===== config.mk =====
export PLATFORM = asap7
export DESIGN_NAME = counter_mod_updown_flat
export DESIGN_NICKNAME = d
export VERILOG_FILES = /design/src/rtl/counter_mod_updown_pkg.sv /design/src/rtl/counter_mod_updown_if.sv /design/src/rtl/counter_mod_updown_tick_prescaler.sv /design/src/rtl/counter_mod_updown.sv /design/src/flat_wrapper.sv
export SDC_FILE = /design/constraint.sdc
export NUM_CORES = 1
export LEC_CHECK = 0
export BUFFER_PORTS_ARGS = -buffer_cell BUFx2_ASAP7_75t_R
export CORE_ASPECT_RATIO = 1.5
export CORE_MARGIN = 2.5
export CORE_UTILIZATION = 35
export CORNER = WC
export CTS_CLUSTER_SIZE = 40
export DETAILED_ROUTE_END_ITERATION = 8
export GPL_TIMING_DRIVEN = 0
export SLEW_MARGIN = 20
export SYNTH_ARGS = -nofsm -noshare
export SYNTH_HDL_FRONTEND = slang
export SYNTH_SLANG_ARGS = --single-unit

===== constraint.sdc =====
# times in ps, capacitances in fF
create_clock -name clk -period 680 [get_ports clk]
set_input_delay 34 -clock clk [delete_from_list [all_inputs] [get_ports clk]]
set_output_delay 34 -clock clk [all_outputs]
set_load 3 [all_outputs]

===== src/rtl/counter_mod_updown_pkg.sv =====
// Purpose: shared types and helpers for the modulo up/down counter.
//   cnt_dir_e  : step direction (DIR_DOWN / DIR_UP)
//   cnt_mode_e : bound behaviour (MODE_WRAP / MODE_SAT)
//   psc_width  : register width needed for a prescaler counting 0..prescale-1
package counter_pkg;

  typedef enum logic {
    DIR_DOWN = 1'b0,
    DIR_UP   = 1'b1
  } cnt_dir_e;

  typedef enum logic {
    MODE_WRAP = 1'b0,
    MODE_SAT  = 1'b1
  } cnt_mode_e;

  // At least one bit, even when the prescaler is a pass-through.
  function automatic int unsigned psc_width(input int unsigned prescale);
    return (prescale <= 1) ? 1 : $clog2(prescale);
  endfunction

endpackage


===== src/rtl/counter_mod_updown_if.sv =====
// Purpose: control/status bundle of counter_mod_updown.
//   master : drives en, dir, sat, load, load_val; observes count, tc
//   slave  : the counter itself
interface counter_mod_updown_if #(
  parameter int unsigned N = 8
);
  logic         en;
  logic         dir;
  logic         sat;
  logic         load;
  logic [N-1:0] load_val;
  logic [N-1:0] count;
  logic         tc;

  modport master (
    output en, dir, sat, load, load_val,
    input  count, tc
  );

  modport slave (
    input  en, dir, sat, load, load_val,
    output count, tc
  );
endinterface


===== src/rtl/counter_mod_updown_tick_prescaler.sv =====
// Purpose: clock-enable prescaler; one tick every PRESCALE enabled cycles.
//   clk, reset : clock, synchronous active-high reset
//   clr        : synchronous restart of the prescale count (driven by load)
//   en         : advance enable
//   tick       : combinational, en && psc == PRESCALE-1
module tick_prescaler
  import counter_pkg::*;
#(
  parameter int unsigned PRESCALE = 1
) (
  input  logic clk,
  input  logic reset,
  input  logic clr,
  input  logic en,
  output logic tick
);

  localparam int unsigned   PW       = psc_width(PRESCALE);
  localparam logic [PW-1:0] PSC_LAST = PW'(PRESCALE - 1);

  logic [PW-1:0] psc;

  // Prescale counter; clr discards any partial count.
  always_ff @(posedge clk) begin
    if (reset || clr) begin
      psc <= '0;
    end else if (en) begin
      psc <= (psc == PSC_LAST) ? '0 : psc + PW'(1);
    end
  end

  assign tick = en && (psc == PSC_LAST);

endmodule


===== src/rtl/counter_mod_updown.sv =====
// Purpose: up/down counter with programmable modulo, wrap/saturate mode,
//          synchronous load, enable and clock-enable prescaler.
//   clk, reset : clock, synchronous active-high reset
//   bus.en     : count enable (gates prescaler and stepping)
//   bus.dir    : 1 = up, 0 = down
//   bus.sat    : 1 = saturate, 0 = wrap
//   bus.load   : load min(load_val, MOD-1); restarts the prescaler
//   bus.count  : registered count, always in 0..MOD-1
//   bus.tc     : registered one-cycle pulse on wrap or blocked step
module counter_mod_updown
  import counter_pkg::*;
#(
  parameter int unsigned N        = 8,
  parameter int unsigned MOD      = 256,
  parameter int unsigned PRESCALE = 1
) (
  input  logic                 clk,
  input  logic                 reset,
  counter_mod_updown_if.slave  bus
);

  // One extra bit so MOD = 2^N compares against MOD-1 without aliasing.
  localparam int unsigned  W   = N + 1;
  localparam logic [W-1:0] MAX = W'(MOD - 1);

  if (N < 1 || N > 31) begin : g_bad_n
    $error("counter_mod_updown: N must be in 1..31");
  end
  if (MOD < 2 || 64'(MOD) > (64'(1) << N)) begin : g_bad_mod
    $error("counter_mod_updown: MOD must be in 2..2^N");
  end
  if (PRESCALE < 1 || PRESCALE > 65536) begin : g_bad_psc
    $error("counter_mod_updown: PRESCALE must be in 1..65536");
  end

  logic         step;
  logic [N-1:0] count_q;
  logic         tc_q;
  logic [N-1:0] next_count;
  logic         next_tc;
  logic         at_bound;
  logic [W-1:0] cnt_ext;
  logic [W-1:0] ld_ext;

  tick_prescaler #(
    .PRESCALE (PRESCALE)
  ) u_tick_prescaler (
    .clk   (clk),
    .reset (reset),
    .clr   (bus.load),
    .en    (bus.en),
    .tick  (step)
  );

  // Next count and terminal-count; load beats step, tc only on step edges.
  always_comb begin
    cnt_ext    = {1'b0, count_q};
    ld_ext     = {1'b0, bus.load_val};
    next_count = count_q;
    next_tc    = 1'b0;
    at_bound   = 1'b0;
    if (bus.load) begin
      next_count = (ld_ext > MAX) ? N'(MAX) : bus.load_val;
    end else if (step) begin
      if (cnt_dir_e'(bus.dir) == DIR_UP) begin
        at_bound = (cnt_ext == MAX);
        if (!at_bound) begin
          next_count = N'(cnt_ext + W'(1));
        end else if (cnt_mode_e'(bus.sat) == MODE_WRAP) begin
          next_count = '0;
        end
      end else begin
        at_bound = (cnt_ext == '0);
        if (!at_bound) begin
          next_count = N'(cnt_ext - W'(1));
        end else if (cnt_mode_e'(bus.sat) == MODE_WRAP) begin
          next_count = N'(MAX);
        end
      end
      next_tc = at_bound;
    end
  end

  // Count and tc registers.
  always_ff @(posedge clk) begin
    if (reset) begin
      count_q <= '0;
      tc_q    <= 1'b0;
    end else begin
      count_q <= next_count;
      tc_q    <= next_tc;
    end
  end

  assign bus.count = count_q;
  assign bus.tc    = tc_q;

endmodule


===== src/flat_wrapper.sv =====
// flat-port wrapper written by rule: the top's interface ports become plain ports
module counter_mod_updown_flat import counter_pkg::*;
#(
  parameter int unsigned N        = 8,
  parameter int unsigned MOD      = 256,
  parameter int unsigned PRESCALE = 1
)
  (clk, reset, bus_en, bus_dir, bus_sat, bus_load, bus_load_val, bus_count, bus_tc);
  counter_mod_updown_if #(.N(N)) bus_i ();
  input  logic clk;
  input  logic reset;
  input wire logic [$bits(bus_i.en)-1:0] bus_en;
  input wire logic [$bits(bus_i.dir)-1:0] bus_dir;
  input wire logic [$bits(bus_i.sat)-1:0] bus_sat;
  input wire logic [$bits(bus_i.load)-1:0] bus_load;
  input wire logic [$bits(bus_i.load_val)-1:0] bus_load_val;
  output wire logic [$bits(bus_i.count)-1:0] bus_count;
  output wire logic [$bits(bus_i.tc)-1:0] bus_tc;
  assign bus_i.en = bus_en;
  assign bus_i.dir = bus_dir;
  assign bus_i.sat = bus_sat;
  assign bus_i.load = bus_load;
  assign bus_i.load_val = bus_load_val;
  assign bus_count = bus_i.count;
  assign bus_tc = bus_i.tc;
  counter_mod_updown #(.N(N), .MOD(MOD), .PRESCALE(PRESCALE)) u_core (.clk(clk), .reset(reset), .bus(bus_i));
endmodule

### Yosys cells after proc, flatten, opt, wreduce, memory -nomap -nowiden

Index checks and enable logic that the tools add are counted.

| cells by class | value |
|---|---|
| reduce and logical (&&, ||, !) cells | 6 |
| multiplexer cells | 9 |
| equal/unequal tests | 3 |
| add/subtract/negate cells | 3 |
| bitwise operators | 2 |

Operator list:

| cell | count |
|---|---|
| $mux 8 | 7 |
| $add 8x1->8 const B | 1 |
| $eq 8x8->1 const B | 1 |
| $logic_not 8->1 | 1 |
| $ne 4x4->1 const B | 2 |
| $sub 8x1->8 const B | 1 |
| $reduce_and 3->1 | 1 |
| $reduce_or 3->1 | 1 |
| $mux 1 | 2 |
| $not 1->1 | 2 |
| $reduce_bool 2->1 | 1 |
| $add 1x1->1 const B | 1 |
| $logic_and 1x1->1 | 1 |
| $logic_or 1x1->1 | 1 |

| storage, ports and cells | value |
|---|---|
| output and inout port bits | 9 |
| input bits | 14 |
| logic and storage cells | 26 |
| flip-flop bits (word level) | 10 |

### Logic depth before layout (Yosys ltp)

Gate-level depths: netlist of the first run.

| logic depth | value |
|---|---|
| depth in word-level cells | 5 |
| depth in mapped cells | 7 |
| mapped depth without buffers | 5 |

### Modules after synthesis

From an unflattened synthesis of the first run, not the netlist that was laid out.

| second synthesis, totals | value |
|---|---|
| cells, all modules | 92 |
| area, all modules | 10.352 µm² |

Modules (own cells, without submodules):

| module | times used | area an instance (µm²) | sequential area each (µm²) | cells an instance |
|---|---|---|---|---|
| counter_mod_updown | 1 | 10.279 | 2.624 | 91 |
| tick_prescaler | 1 | 0.073 | 0.000 | 1 |

### Worst setup path before layout of the first run

No wires, ideal clock.

| path | value |
|---|---|
| path kind | flip-flop to flip-flop |
| start point | reg u_core.count_q[1], in the netlist u_core.bus.count[1] |
| end point | reg u_core.count_q[1], in the netlist u_core.bus.count[1] |
| arrival time | 368.4 ps |
| clock period less this slack | 396.7 ps |
| data required time | 651.8 ps |
| setup time | 28.2 ps |
| path buffers | 1 |
| stages on the path, launching flop included | 7 |
| setup slack | 283.3 ps |
| cell sequence | DFFHQNx1 -> AND3x4 -> AND4x2 -> AO221x1 -> BUFx2 -> AND4x1 -> OR3x1 |

| between the ends | value |
|---|---|
| longest elaborated chain between the ends | 5 |
| elaborated cells between the ends (all ways) | 12 |
| classes of those cells | add/sub (2); eq/ne (3); mux (5); reduce/logical (2) |

Ends and longest elaborated chain:

| element | RTL line | RTL |
|---|---|---|
| start, declared | counter_mod_updown.sv:37 | `logic [N-1:0] count_q;` |
| start signal, assigned | counter_mod_updown.sv:90 | `count_q <= next_count;` |
| $sub 8x1->8 (tied with other cells) | counter_mod_updown.sv:75 | `next_count = N'(cnt_ext - W'(1));` |
| $mux 8, on equally long branches | counter_mod_updown.sv:74, counter_mod_updown.sv:67 |  |
| $mux 8 | counter_mod_updown.sv:65 | `if (cnt_dir_e'(bus.dir) == DIR_UP) begin` |
| $mux 8 | counter_mod_updown.sv:64 | `end else if (step) begin` |
| $mux 8 | counter_mod_updown.sv:62 | `if (bus.load) begin` |

Several ways; a longest one is shown, not always the timed one. The select of a mux whose other input is x is not followed.
A chain may end at the register's enable or synchronous reset.

### Final worst setup path of the first run

| path | value |
|---|---|
| start point | reg u_core.count_q[1], in the netlist u_core.bus.count[1] |
| end point | reg u_core.count_q[5], in the netlist u_core.bus.count[5] |

The elaborated chain is that of the path after synthesis.

==> results of run 1 <==
[layer usage]
metal  share of wire (%)  routed length [um]  GRT usage [%]
M5                   8.0                  23          1.826
M7                     0                   0              0
M6                     0                   0              0
M3                    49                 140          5.909
M2                    35                 100          5.760
M4                   8.0                  23          1.501
[flip-flops by register name (all words and copies together), names as in the netlist]
signal	count
u_core.bus.count	8
u_core.bus.tc	1
[worst max-delay path, stage by stage (launching register included)]
cell and delay, ps:
DFFHQNx1 112, AND3x4 57, AND4x2 71, AOI221x1 62, OA211x2 85, AOI211x1 24
[cell families after synthesis]
group                  Yosys count  share of synthesized area, %
buffers and inverters           21                         10.20
flip-flops                       9                         22.11
XOR/XNOR                         2                         2.703
AO/OA/AOI/OAI                   25                         27.27
AND/OR/NAND/NOR                 45                         37.71
[metrics by stage]
step	worst slack [ps]	hold slack, ps
finish	245.5	2.997
global route	232.0	1.748
CTS	241.0	2.170
detailed placement	245.5	70.62
global placement	247.7	71.07
floorplan	283.3	36.86
[cell usage after synthesis, drive strengths merged]
master and number:
XNOR2 2, AND2 9, OR4 1, AO221 2, DFFHQN 9, OAI22 1
AOI21 2, AO222 1, AND3 13, OA21 2, NOR2 4, OR3 3
INV 15, AO21 3, NOR3 3, OAI21 3, AOI211 2, NAND2 2
AO32 2, AOI221 2, BUF 6, AND4 9, OA211 5, OR5 1
[report_power, final]
part / switching [uW] / internal [uW] / total, uW
clock: 4.57 / 4.63 / 9.20
sequential: 1.18 / 13.5 / 14.7
combinational: 7.51 / 7.51 / 15.2
[path summary, 6_finish.rpt]
check,slack (ps),startpoint,depth (start not counted),end
hold reg to reg,131,u_core.bus.count[6],3,u_core.bus.count[6]
setup reg to reg,245,u_core.bus.count[1],5,u_core.bus.count[5]
hold / removal,3,bus_en,2,u_core.bus.tc
setup / recovery,245,u_core.bus.count[1],5,u_core.bus.count[5]
[cell type report]
cell class,count,share of cell area (%)
well taps,50,9.625
multi-input cells,72,53.03
plain buffers,6,3.657
repair buffers,21,10.11
inverters,15,4.331
flip-flops and latches,9,17.32
clock buffers,4,1.925
==> insert_results.sql, run 1 <==
INSERT INTO impl_metrics (metric_group, metric, value, unit) VALUES
('setup_path', 'worstPathMaxFanout', '7', ''),
('floorplanning', 'overall_die_area', '118.3', 'um^2'),
('grt', 'largest_net_degree_at_the_start_of_global_routing', '11', ''),
('placement', 'gpl.final_weighted_congestion', '0.4700', ''),
('run', 'maxCapViolCount', '0', ''),
('setup_path', 'critPathCaptureType', 'flip-flop', ''),
('timing', 'fin_worst_skew', '3.789', 'ps'),
('synth', 'synth.yosys.seq_area_share', '22.11', '%'),
('route', 'final_antenna_net_count', '0', ''),
('synth', 'post_synth_inst_count', '102', ''),
('power_and_ir_drop', 'power.density', '2580', 'mW/mm^2'),
('floorplanning', 'floorplan.initialDensity', '37.42', '%'),
('timing', 'finalSetupViolations', '0', ''),
('clock_network', 'hold_buffer_count_at_cts', '0', ''),
('grt', 'grt_remaining_overflow', '0', ''),
('synth', 'synth_seq_cells', '9', ''),
('clock_network', 'tritoncts_clock_tree', 'done', ''),
('clock_network', 'cts.path.max_buffers', '2', ''),
('grt', 'grt_first_pass_wirelength', '479', 'um'),
('floorplanning', 'die_height', '12.13', 'um'),
('final_layout', 'layoutNonFillerInstCount', '177', ''),
('timing', 'worst_pin_slew', '107.2', 'ps'),
('synth', 'synth_top_area_share', '22.11', '%'),
('timing', 'finalMaxSlewViolations', '0', ''),
('synth', 'synth.top_cells.by_area', 'DFFHQNx1 22%, AND3x1 8.8%, AND2x2 6.6%, AND4x1 6.0%, INVx1 5.5%', ''),
('synth', 'syn-cell-area', '11.87', 'um^2'),
('setup_path', 'worst_setup_path_start_kind', 'flip-flop', ''),
('final_layout', 'design_area', '15.15', 'um^2'),
('setup_path', 'worst-endpoint-arrival', '470', 'ps'),
('timing', 'fin_crit_period', '434.5', 'ps'),
('final_layout', 'syn2layout_area_growth', '27.64', '%'),
('timing', 'grt_setup_unrepaired', 'false', ''),
('route', 'post-route-drc-count', '0', ''),
('timing', 'setup-tns-final', '0', 'ps'),
('synth', 'postSynthNetCount', '116', ''),
('clock_network', 'cts_made_buffers', '3', ''),
('final_layout', 'layout.filler_cells', '204', ''),
('final_layout', 'multi_input_area', '8.034', 'um^2'),
('placement', 'placed_area', '14.86', 'um^2'),
('final_layout', 'n_antenna_cell', '0', ''),
('clock_network', 'cts_max_level', '1', ''),
('status', 'status', 'finished, final reports clean', ''),
('setup_path', 'timing_worst_setup_path_type', 'reg -> reg', ''),
('route', 'detail_routed_net_length_per_standard_cell', '1.627', 'um'),
('floorplanning', 'io_pins', '23', ''),
('route', 'route.vias.total', '1013', ''),
('placement', 'place.detailed.instances', '173', ''),
('floorplanning', 'rows', '25', ''),
('setup_path', 'worst-endpoint-required', '716', 'ps'),
('clock_network', 'insertion_delay', '58', 'ps'),
('route', 'avgViaCountPerCell', '5.723', ''),
('final_layout', 'final_layout_size_suffix_gt1_share', '41.73', '%'),
('floorplanning', 'die_w', '9.754', 'um'),
('synth', 'syn_area_per_cell', '0.1164', 'um^2'),
('clock_network', 'cts_sinks', '9', ''),
('power_and_ir_drop', 'p_leak', '0.1624', 'uW'),
('clock_network', 'path_clk_slew', '30', 'ps'),
('final_layout', 'layout.core_utilization', '47.77', '%'),
('timing', 'max_freq', '2301', 'MHz'),
('power_and_ir_drop', 'worst_ir_drop_vdd', '0.9397', 'mV'),
('final_layout', 'seq_area', '2.624', 'um^2'),
('synth', 'synth.lib_cells_used.distinct', '28', ''),
('timing', 'max_slew_margin', '66.51', '%'),
('final_layout', 'layout.cells.most_common', 'BUFx2', ''),
('timing', 'finalHoldViolations', '0', ''),
('grt', 'grt_usage', '3.067', '%'),
('power_and_ir_drop', 'post-layout-total-power', '39.08', 'uW'),
('placement', 'placement.io_buffers', '21', ''),
('clock_network', 'cts_root_buf', 'BUFx2', ''),
('floorplanning', 'coreArea', '31.71', 'um^2'),
('clock_network', 'cts_resized', '0', ''),
('final_layout', 'layout.nets', '142', ''),
('grt', 'vias_in_the_first_global_route', '1041', ''),
('min_path', 'worstHoldPathType', 'in -> reg', ''),
('clock_network', 'postCtsSetupRepairBufs', '0', ''),
('timing', 'min_period_over_period', '63.90', '%'),
('route', 'drt_first_pass_iters', '3', ''),
('placement', 'place.detailed.hpwl', '244.1', 'um'),
('route', 'drt_iter0_markers', '51', ''),
('route', 'final_routed_wirelength_across_all_metal_layers', '288', 'um'),
('final_layout', 'layout_common_cells', '29 x BUFx2, 15 x INVx1, 12 x AND3x1', ''),
('synth', 'yosysTopAreaCell', 'DFFHQNx1', ''),
('synth', 'synth_warnings', '1', '');
No activity file was read; power rests on OpenSTA's default activity.
==> inputs of run 2 (changes only) <==
==> constraint.sdc (replaced) <==
# times in ps, capacitances in fF
create_clock -name clk -period 390 [get_ports clk]
set_input_delay 19.5 -clock clk [delete_from_list [all_inputs] [get_ports clk]]
set_output_delay 19.5 -clock clk [all_outputs]
set_load 3 [all_outputs]
==> insert_results.sql, run 2 (synthesized netlist as in run 1, its figures left out) <==
INSERT INTO impl_metrics (metric_group, metric, value, unit) VALUES
('final_layout', 'layout.core_utilization', '50.25', '%'),
('timing', 'max_freq', '2531', 'MHz'),
('floorplanning', 'rows', '25', ''),
('placement', 'gpl.final_weighted_congestion', '0.4717', ''),
('floorplanning', 'die_height', '12.13', 'um'),
('timing', 'worst_pin_slew', '87.72', 'ps'),
('timing', 'finalMaxSlewViolations', '0', ''),
('route', 'drt_first_pass_iters', '3', ''),
('grt', 'largest_net_degree_at_the_start_of_global_routing', '11', ''),
('min_path', 'worstHoldPathType', 'in -> reg', ''),
('clock_network', 'tritoncts_clock_tree', 'done', ''),
('floorplanning', 'io_pins', '23', ''),
('route', 'drt_iter0_markers', '41', ''),
('floorplanning', 'overall_die_area', '118.3', 'um^2'),
('power_and_ir_drop', 'p_leak', '0.1764', 'uW'),
('timing', 'finalHoldViolations', '0', ''),
('grt', 'grt_remaining_overflow', '0', ''),
('timing', 'hold_ws', '3.039', 'ps'),
('timing', 'grt_setup_unrepaired', 'true', ''),
('timing', 'max_slew_margin', '72.59', '%'),
('clock_network', 'cts_max_level', '1', ''),
('final_layout', 'syn2layout_area_growth', '34.28', '%'),
('setup_path', 'worst-endpoint-arrival', '452', 'ps'),
('setup_path', 'worst_setup_path_start_kind', 'flip-flop', ''),
('route', 'final_routed_wirelength_across_all_metal_layers', '298', 'um'),
('power_and_ir_drop', 'power.density', '4421', 'mW/mm^2'),
('route', 'route.vias.total', '1080', ''),
('timing', 'fin_crit_period', '395.1', 'ps'),
('clock_network', 'cts_root_buf', 'BUFx2', ''),
('route', 'final_antenna_net_count', '0', ''),
('floorplanning', 'floorplan.initialDensity', '37.42', '%'),
('power_and_ir_drop', 'power_dissipated_by_switching_net_loads', '23.82', 'uW'),
('final_layout', 'final_layout_size_suffix_gt1_share', '45.99', '%'),
('power_and_ir_drop', 'portion_of_total_power_attributed_to_combinational_logic', '40.7', '%'),
('timing', 'setup_slack', '-5.064', 'ps'),
('clock_network', 'insertion_delay', '58', 'ps'),
('clock_network', 'cts_sinks', '9', ''),
('status', 'violated_checks', 'negative setup slack', ''),
('power_and_ir_drop', 'switching_share', '33.81', '%'),
('clock_network', 'cts_made_buffers', '3', ''),
('placement', 'placement.io_buffers', '21', ''),
('power_and_ir_drop', 'p_seq_share', '36.4', '%'),
('run', 'maxCapViolCount', '0', ''),
('final_layout', 'layout.nets', '152', ''),
('placement', 'place.detailed.hpwl', '244.4', 'um'),
('timing', 'finalSetupViolations', '3', ''),
('power_and_ir_drop', 'clock_network_fraction_of_design_power', '22.9', '%'),
('floorplanning', 'die_w', '9.754', 'um'),
('final_layout', 'n_antenna_cell', '0', ''),
('final_layout', 'layout_common_cells', '37 x BUFx2, 15 x INVx1, 12 x AND3x1', ''),
('power_and_ir_drop', 'post-layout-total-power', '70.45', 'uW'),
('timing', 'min_period_over_period', '101.3', '%'),
('clock_network', 'cts.path.max_buffers', '2', ''),
('grt', 'vias_in_the_first_global_route', '1007', ''),
('clock_network', 'path_clk_slew', '30', 'ps'),
('grt', 'grt_first_pass_wirelength', '470', 'um'),
('setup_path', 'worst-endpoint-required', '447', 'ps'),
('setup_path', 'timing_worst_setup_path_type', 'reg -> reg', ''),
('final_layout', 'largest_register_ffs', '8', ''),
('power_and_ir_drop', 'worst_ir_drop_vdd', '1.676', 'mV'),
('placement', 'place.detailed.instances', '173', ''),
('final_layout', 'layoutNonFillerInstCount', '187', ''),
('floorplanning', 'coreArea', '31.71', 'um^2'),
('final_layout', 'layout.cells.most_common', 'BUFx2', ''),
('setup_path', 'worstPathMaxFanout', '6', ''),
('status', 'status', 'finished, violations left', ''),
('power_and_ir_drop', 'power_report.internal_total', '46.45', 'uW'),
('route', 'avgViaCountPerCell', '5.775', ''),
('grt', 'grt_usage', '3.037', '%'),
('setup_path', 'critPathCaptureType', 'flip-flop', ''),
('route', 'post-route-drc-count', '0', ''),
('route', 'detail_routed_net_length_per_standard_cell', '1.594', 'um'),
('timing', 'fin_worst_skew', '3.199', 'ps');
run 2: worst max-delay path, cell delays in order (launching register included):
cell and delay [ps]:
DFFHQNx1 111, AND3x4 52, AND4x2 59, AOI221x1 48
OA211x2 75, AO221x1 47
run 2: repair_timing:
action                                 4_1_cts  5_1_grt
hold buffers                                 2        0
setup buffers                                6        2
gates resized for setup                      1        1
endpoints found under the hold margin        2        0
pin swaps                                    6        6
setup endpoints to repair                    7        8
run 2: cell type report:
| type | instances | area (um^2) |
|---|---|---|
| plain buffers | 6 | 0.5978 |
| clock buffers | 4 | 0.2916 |
| fillers | 203 | 15.78 |
| inverters | 15 | 0.6561 |
| multi-input cells | 72 | 8.034 |
| flip-flops and latches | 9 | 2.624 |
| well taps | 50 | 1.458 |
| repair buffers | 31 | 2.274 |
run 2: stage by stage:
step	setup TNS, ps	cell area [um^2]	worst slack [ps]
3_5_place_dp	-133.7	14.87	-39.96
5_1_grt	-77.54	15.94	-20.80
2_1_floorplan	-4.089	11.88	-3.753
4_1_cts	-33.84	15.76	-13.74
3_3_place_gp	-132.8	14.87	-39.11
6_report	-10.58	15.94	-5.064
run 2: power groups by stage:
stage | Clock (uW) | Combinational, uW | Sequential, uW
floorplan | 0 | 20.8 | 26.1
global placement | 0 | 26.4 | 26.4
detailed placement | 0 | 26.6 | 26.4
CTS | 16.2 | 28.3 | 25.6
global route | 17.1 | 30.1 | 25.7
finish | 16.2 | 28.7 | 25.6
run 2: worst paths after layout:
path | from | end | slack, ps | depth (start not counted)
max reg2reg | u_core.bus.count[1] | u_core.bus.count[3] | -5 | 5
max | u_core.bus.count[1] | u_core.bus.count[3] | -5 | 5
min | bus_load_val[6] | u_core.bus.count[6] | 3 | 3
min reg2reg | u_core.bus.count[6] | u_core.bus.count[6] | 130 | 3
run 2: per-layer routing:
metal | global-route usage (%) | routed length (um) | vias up
M7 | 0 | 0 | -
M6 | 0 | 0 | 0
M3 | 6.160 | 147 | 51
M2 | 5.608 | 109 | 567
M5 | 1.589 | 20 | 0
M4 | 1.400 | 21 | 18
M1 | - | - | 444
==> inputs of run 3 (changes only) <==
--- a/config.mk
+++ b/config.mk
@@ -6,6 +6,8 @@
 export NUM_CORES = 1
 export LEC_CHECK = 0
 export BUFFER_PORTS_ARGS = -buffer_cell BUFx2_ASAP7_75t_R
+export CELL_PAD_IN_SITES_DETAIL_PLACEMENT = 0
+export CELL_PAD_IN_SITES_GLOBAL_PLACEMENT = 1
 export CORE_ASPECT_RATIO = 1.5
 export CORE_MARGIN = 2.5
 export CORE_UTILIZATION = 35
@@ -13,6 +15,7 @@
 export CTS_CLUSTER_SIZE = 40
 export DETAILED_ROUTE_END_ITERATION = 8
 export GPL_TIMING_DRIVEN = 0
+export PLACE_DENSITY_LB_ADDON = 0.1
 export SLEW_MARGIN = 20
 export SYNTH_ARGS = -nofsm -noshare
 export SYNTH_HDL_FRONTEND = slang
==> insert_results.sql, run 3 (synthesized netlist as in run 1, its figures left out) <==
INSERT INTO impl_metrics (metric_group, metric, value, unit) VALUES
('setup_path', 'timing_worst_setup_path_type', 'reg -> reg', ''),
('clock_network', 'cts_max_level', '1', ''),
('timing', 'finalSetupViolations', '0', ''),
('timing', 'setup_slack', '0.4920', 'ps'),
('route', 'route.vias.total', '1081', ''),
('setup_path', 'critical_path.n_buffers_inverters', '1', ''),
('final_layout', 'layout.nets', '152', ''),
('min_path', 'worstHoldPathType', 'in -> reg', ''),
('clock_network', 'cts_sinks', '9', ''),
('route', 'drt_first_pass_iters', '2', ''),
('setup_path', 'worstPathMaxFanout', '7', ''),
('timing', 'finalHoldViolations', '0', ''),
('setup_path', 'timing.critical_path.slowest_stage_cell', 'DFFHQNx1', ''),
('timing', 'fin_worst_skew', '4.066', 'ps'),
('timing', 'max_slew_margin', '72.85', '%'),
('setup_path', 'rr_worst_depth', '6', ''),
('power_and_ir_drop', 'post-layout-total-power', '70.67', 'uW'),
('setup_path', 'r2r_end', 'u_core.bus.count[0]', ''),
('power_and_ir_drop', 'worst_ir_drop_vdd', '1.493', 'mV'),
('route', 'final_antenna_net_count', '0', ''),
('timing', 'hold_ws', '4.983', 'ps'),
('route', 'drt_iter0_markers', '29', ''),
('clock_network', 'tritoncts_clock_tree', 'done', ''),
('final_layout', 'largest_register_ffs', '8', ''),
('setup_path', 'critical_path.max_stage_delay', '111', 'ps'),
('floorplanning', 'io_pins', '23', ''),
('grt', 'vias_in_the_first_global_route', '1068', ''),
('route', 'final_routed_wirelength_across_all_metal_layers', '317', 'um'),
('placement', 'placed_area', '14.87', 'um^2'),
('run', 'maxCapViolCount', '0', ''),
('clock_network', 'insertion_delay', '58', 'ps'),
('final_layout', 'layout_common_cells', '35 x BUFx2, 14 x INVx1, 12 x AND3x1', ''),
('status', 'status', 'finished, final reports clean', ''),
('setup_path', 'cp_cell_sequence', 'AND3x4 > AND4x2 > AO221x1 > BUFx6f > AND4x1 > OR3x1', ''),
('power_and_ir_drop', 'p_leak', '0.1798', 'uW'),
('route', 'avgViaCountPerCell', '5.781', ''),
('power_and_ir_drop', 'power.density', '4407', 'mW/mm^2'),
('placement', 'placement.io_buffers', '21', ''),
('floorplanning', 'overall_die_area', '118.3', 'um^2'),
('grt', 'grt_usage', '3.243', '%'),
('route', 'detail_routed_net_length_per_standard_cell', '1.695', 'um'),
('setup_path', 'worst-endpoint-arrival', '430', 'ps'),
('floorplanning', 'floorplan.initialDensity', '37.42', '%'),
('floorplanning', 'die_height', '12.13', 'um'),
('grt', 'grt-busiest-layer', 'M3', ''),
('timing', 'min_period_over_period', '99.87', '%'),
('setup_path', 'path_depth', '6', ''),
('final_layout', 'layout.cells.most_common', 'BUFx2', ''),
('final_layout', 'design_area', '16.04', 'um^2'),
('grt', 'largest_net_degree_at_the_start_of_global_routing', '11', ''),
('min_path', 'hold-path-endpoint', 'u_core.bus.count[4]', ''),
('timing', 'max_freq', '2567', 'MHz'),
('grt', 'grt_first_pass_wirelength', '495', 'um'),
('placement', 'place_ws', '-41.85', 'ps'),
('clock_network', 'cts_made_buffers', '3', ''),
('final_layout', 'syn2layout_area_growth', '35.14', '%'),
('placement', 'gpl.final_weighted_congestion', '0.4906', ''),
('setup_path', 'critPathCaptureType', 'flip-flop', ''),
('floorplanning', 'die_w', '9.754', 'um'),
('timing', 'fin_crit_period', '389.5', 'ps'),
('setup_path', 'worst_setup_path_start_kind', 'flip-flop', ''),
('grt', 'groute.layer.m2.usage', '5.835', '%'),
('clock_network', 'cts_root_buf', 'BUFx2', ''),
('setup_path', 'worst-endpoint-required', '430', 'ps'),
('floorplanning', 'rows', '25', ''),
('floorplanning', 'coreArea', '31.71', 'um^2'),
('route', 'post-route-drc-count', '0', ''),
('setup_path', 'worst_path_dominant_cell_family', 'simple AND/OR/NAND/NOR gates', ''),
('timing', 'grt_setup_unrepaired', 'true', ''),
('min_path', 'beginning_of_the_worst_hold_path', 'reset', ''),
('timing', 'finalMaxSlewViolations', '0', ''),
('grt', 'grt.m4_usage', '1.801', '%'),
('setup_path', 'timing.reg2reg.setup_slack', '0.5', 'ps'),
('final_layout', 'final_layout_size_suffix_gt1_share', '46.72', '%'),
('placement', 'place.detailed.hpwl', '259', 'um'),
('min_path', 'whs_path_depth', '3', ''),
('setup_path', 'worstReg2RegStart', 'u_core.bus.count[1]', ''),
('clock_network', 'path_clk_slew', '28', 'ps'),
('final_layout', 'n_antenna_cell', '0', ''),
('timing', 'worst_pin_slew', '86.89', 'ps'),
('final_layout', 'layout.filler_cells', '191', ''),
('clock_network', 'cts.path.max_buffers', '2', ''),
('grt', 'grt_util_m3', '6.739', '%'),
('grt', 'grt_remaining_overflow', '0', '');
-- run 3: how the worst max path moves through the flow --
stage                         from             endpoint
3_5_place_dp   u_core.bus.count[2]  u_core.bus.count[3]
6_report       u_core.bus.count[1]  u_core.bus.count[0]
2_1_floorplan  u_core.bus.count[1]  u_core.bus.count[3]
5_1_grt        u_core.bus.count[1]  u_core.bus.count[0]
4_1_cts        u_core.bus.count[1]  u_core.bus.count[0]
3_3_place_gp   u_core.bus.count[2]  u_core.bus.count[3]
-- run 3: worst register-to-register path: stages, from the launching register on --
cell and delay, ps:
DFFHQNx1 111, AND3x4 53, AND4x2 62, AO221x1 45
BUFx6f 32, AND4x1 46, OR3x1 24
-- run 3: stage by stage --
step / instances / utilization, % / TNS [ps]
after detailed placement: 173 / 46.90 / -173.7
after global routing: 187 / 50.57 / -38.42
after global placement: 173 / 46.90 / -162.6
after CTS: 186 / 50.16 / -1.557
after floorplan: 102 / - / -4.089
final: 187 / 50.57 / 0
-- run 3: layer usage --
layer  vias to the layer above  routed length (um)
M7                           -                   0
M6                           0                   0
M5                           0                  15
M4                          15                  26
M3                          53                 159
M2                         569                 116
M1                         444                   -
-- run 3: area by class of cell --
class                           instances  area [um^2]  area share (%)
Buffer                                  6       0.6561           4.091
Sequential cell                         9        2.624           16.36
Multi-Input combinational cell         72        8.034           50.09
Clock buffer                            4       0.2916           1.818
Timing Repair Buffer                   31        2.304           14.36
Inverter                               15       0.6707           4.182
Tap cell                               50        1.458           9.091
-- run 3: timing repair --
item,in CTS,in global routing
hold buffers,3,0
endpoints found under the setup margin,7,8
setup buffers,6,1
resized for setup,2,2
hold endpoints to repair,3,0
pin swaps,5,6
-- run 3: where the power goes --
group	switching, uW	total (uW)	internal [uW]
sequential	2.02	25.6	23.6
clock	7.77	15.8	8.06
combinational	13.9	29.2	15.1
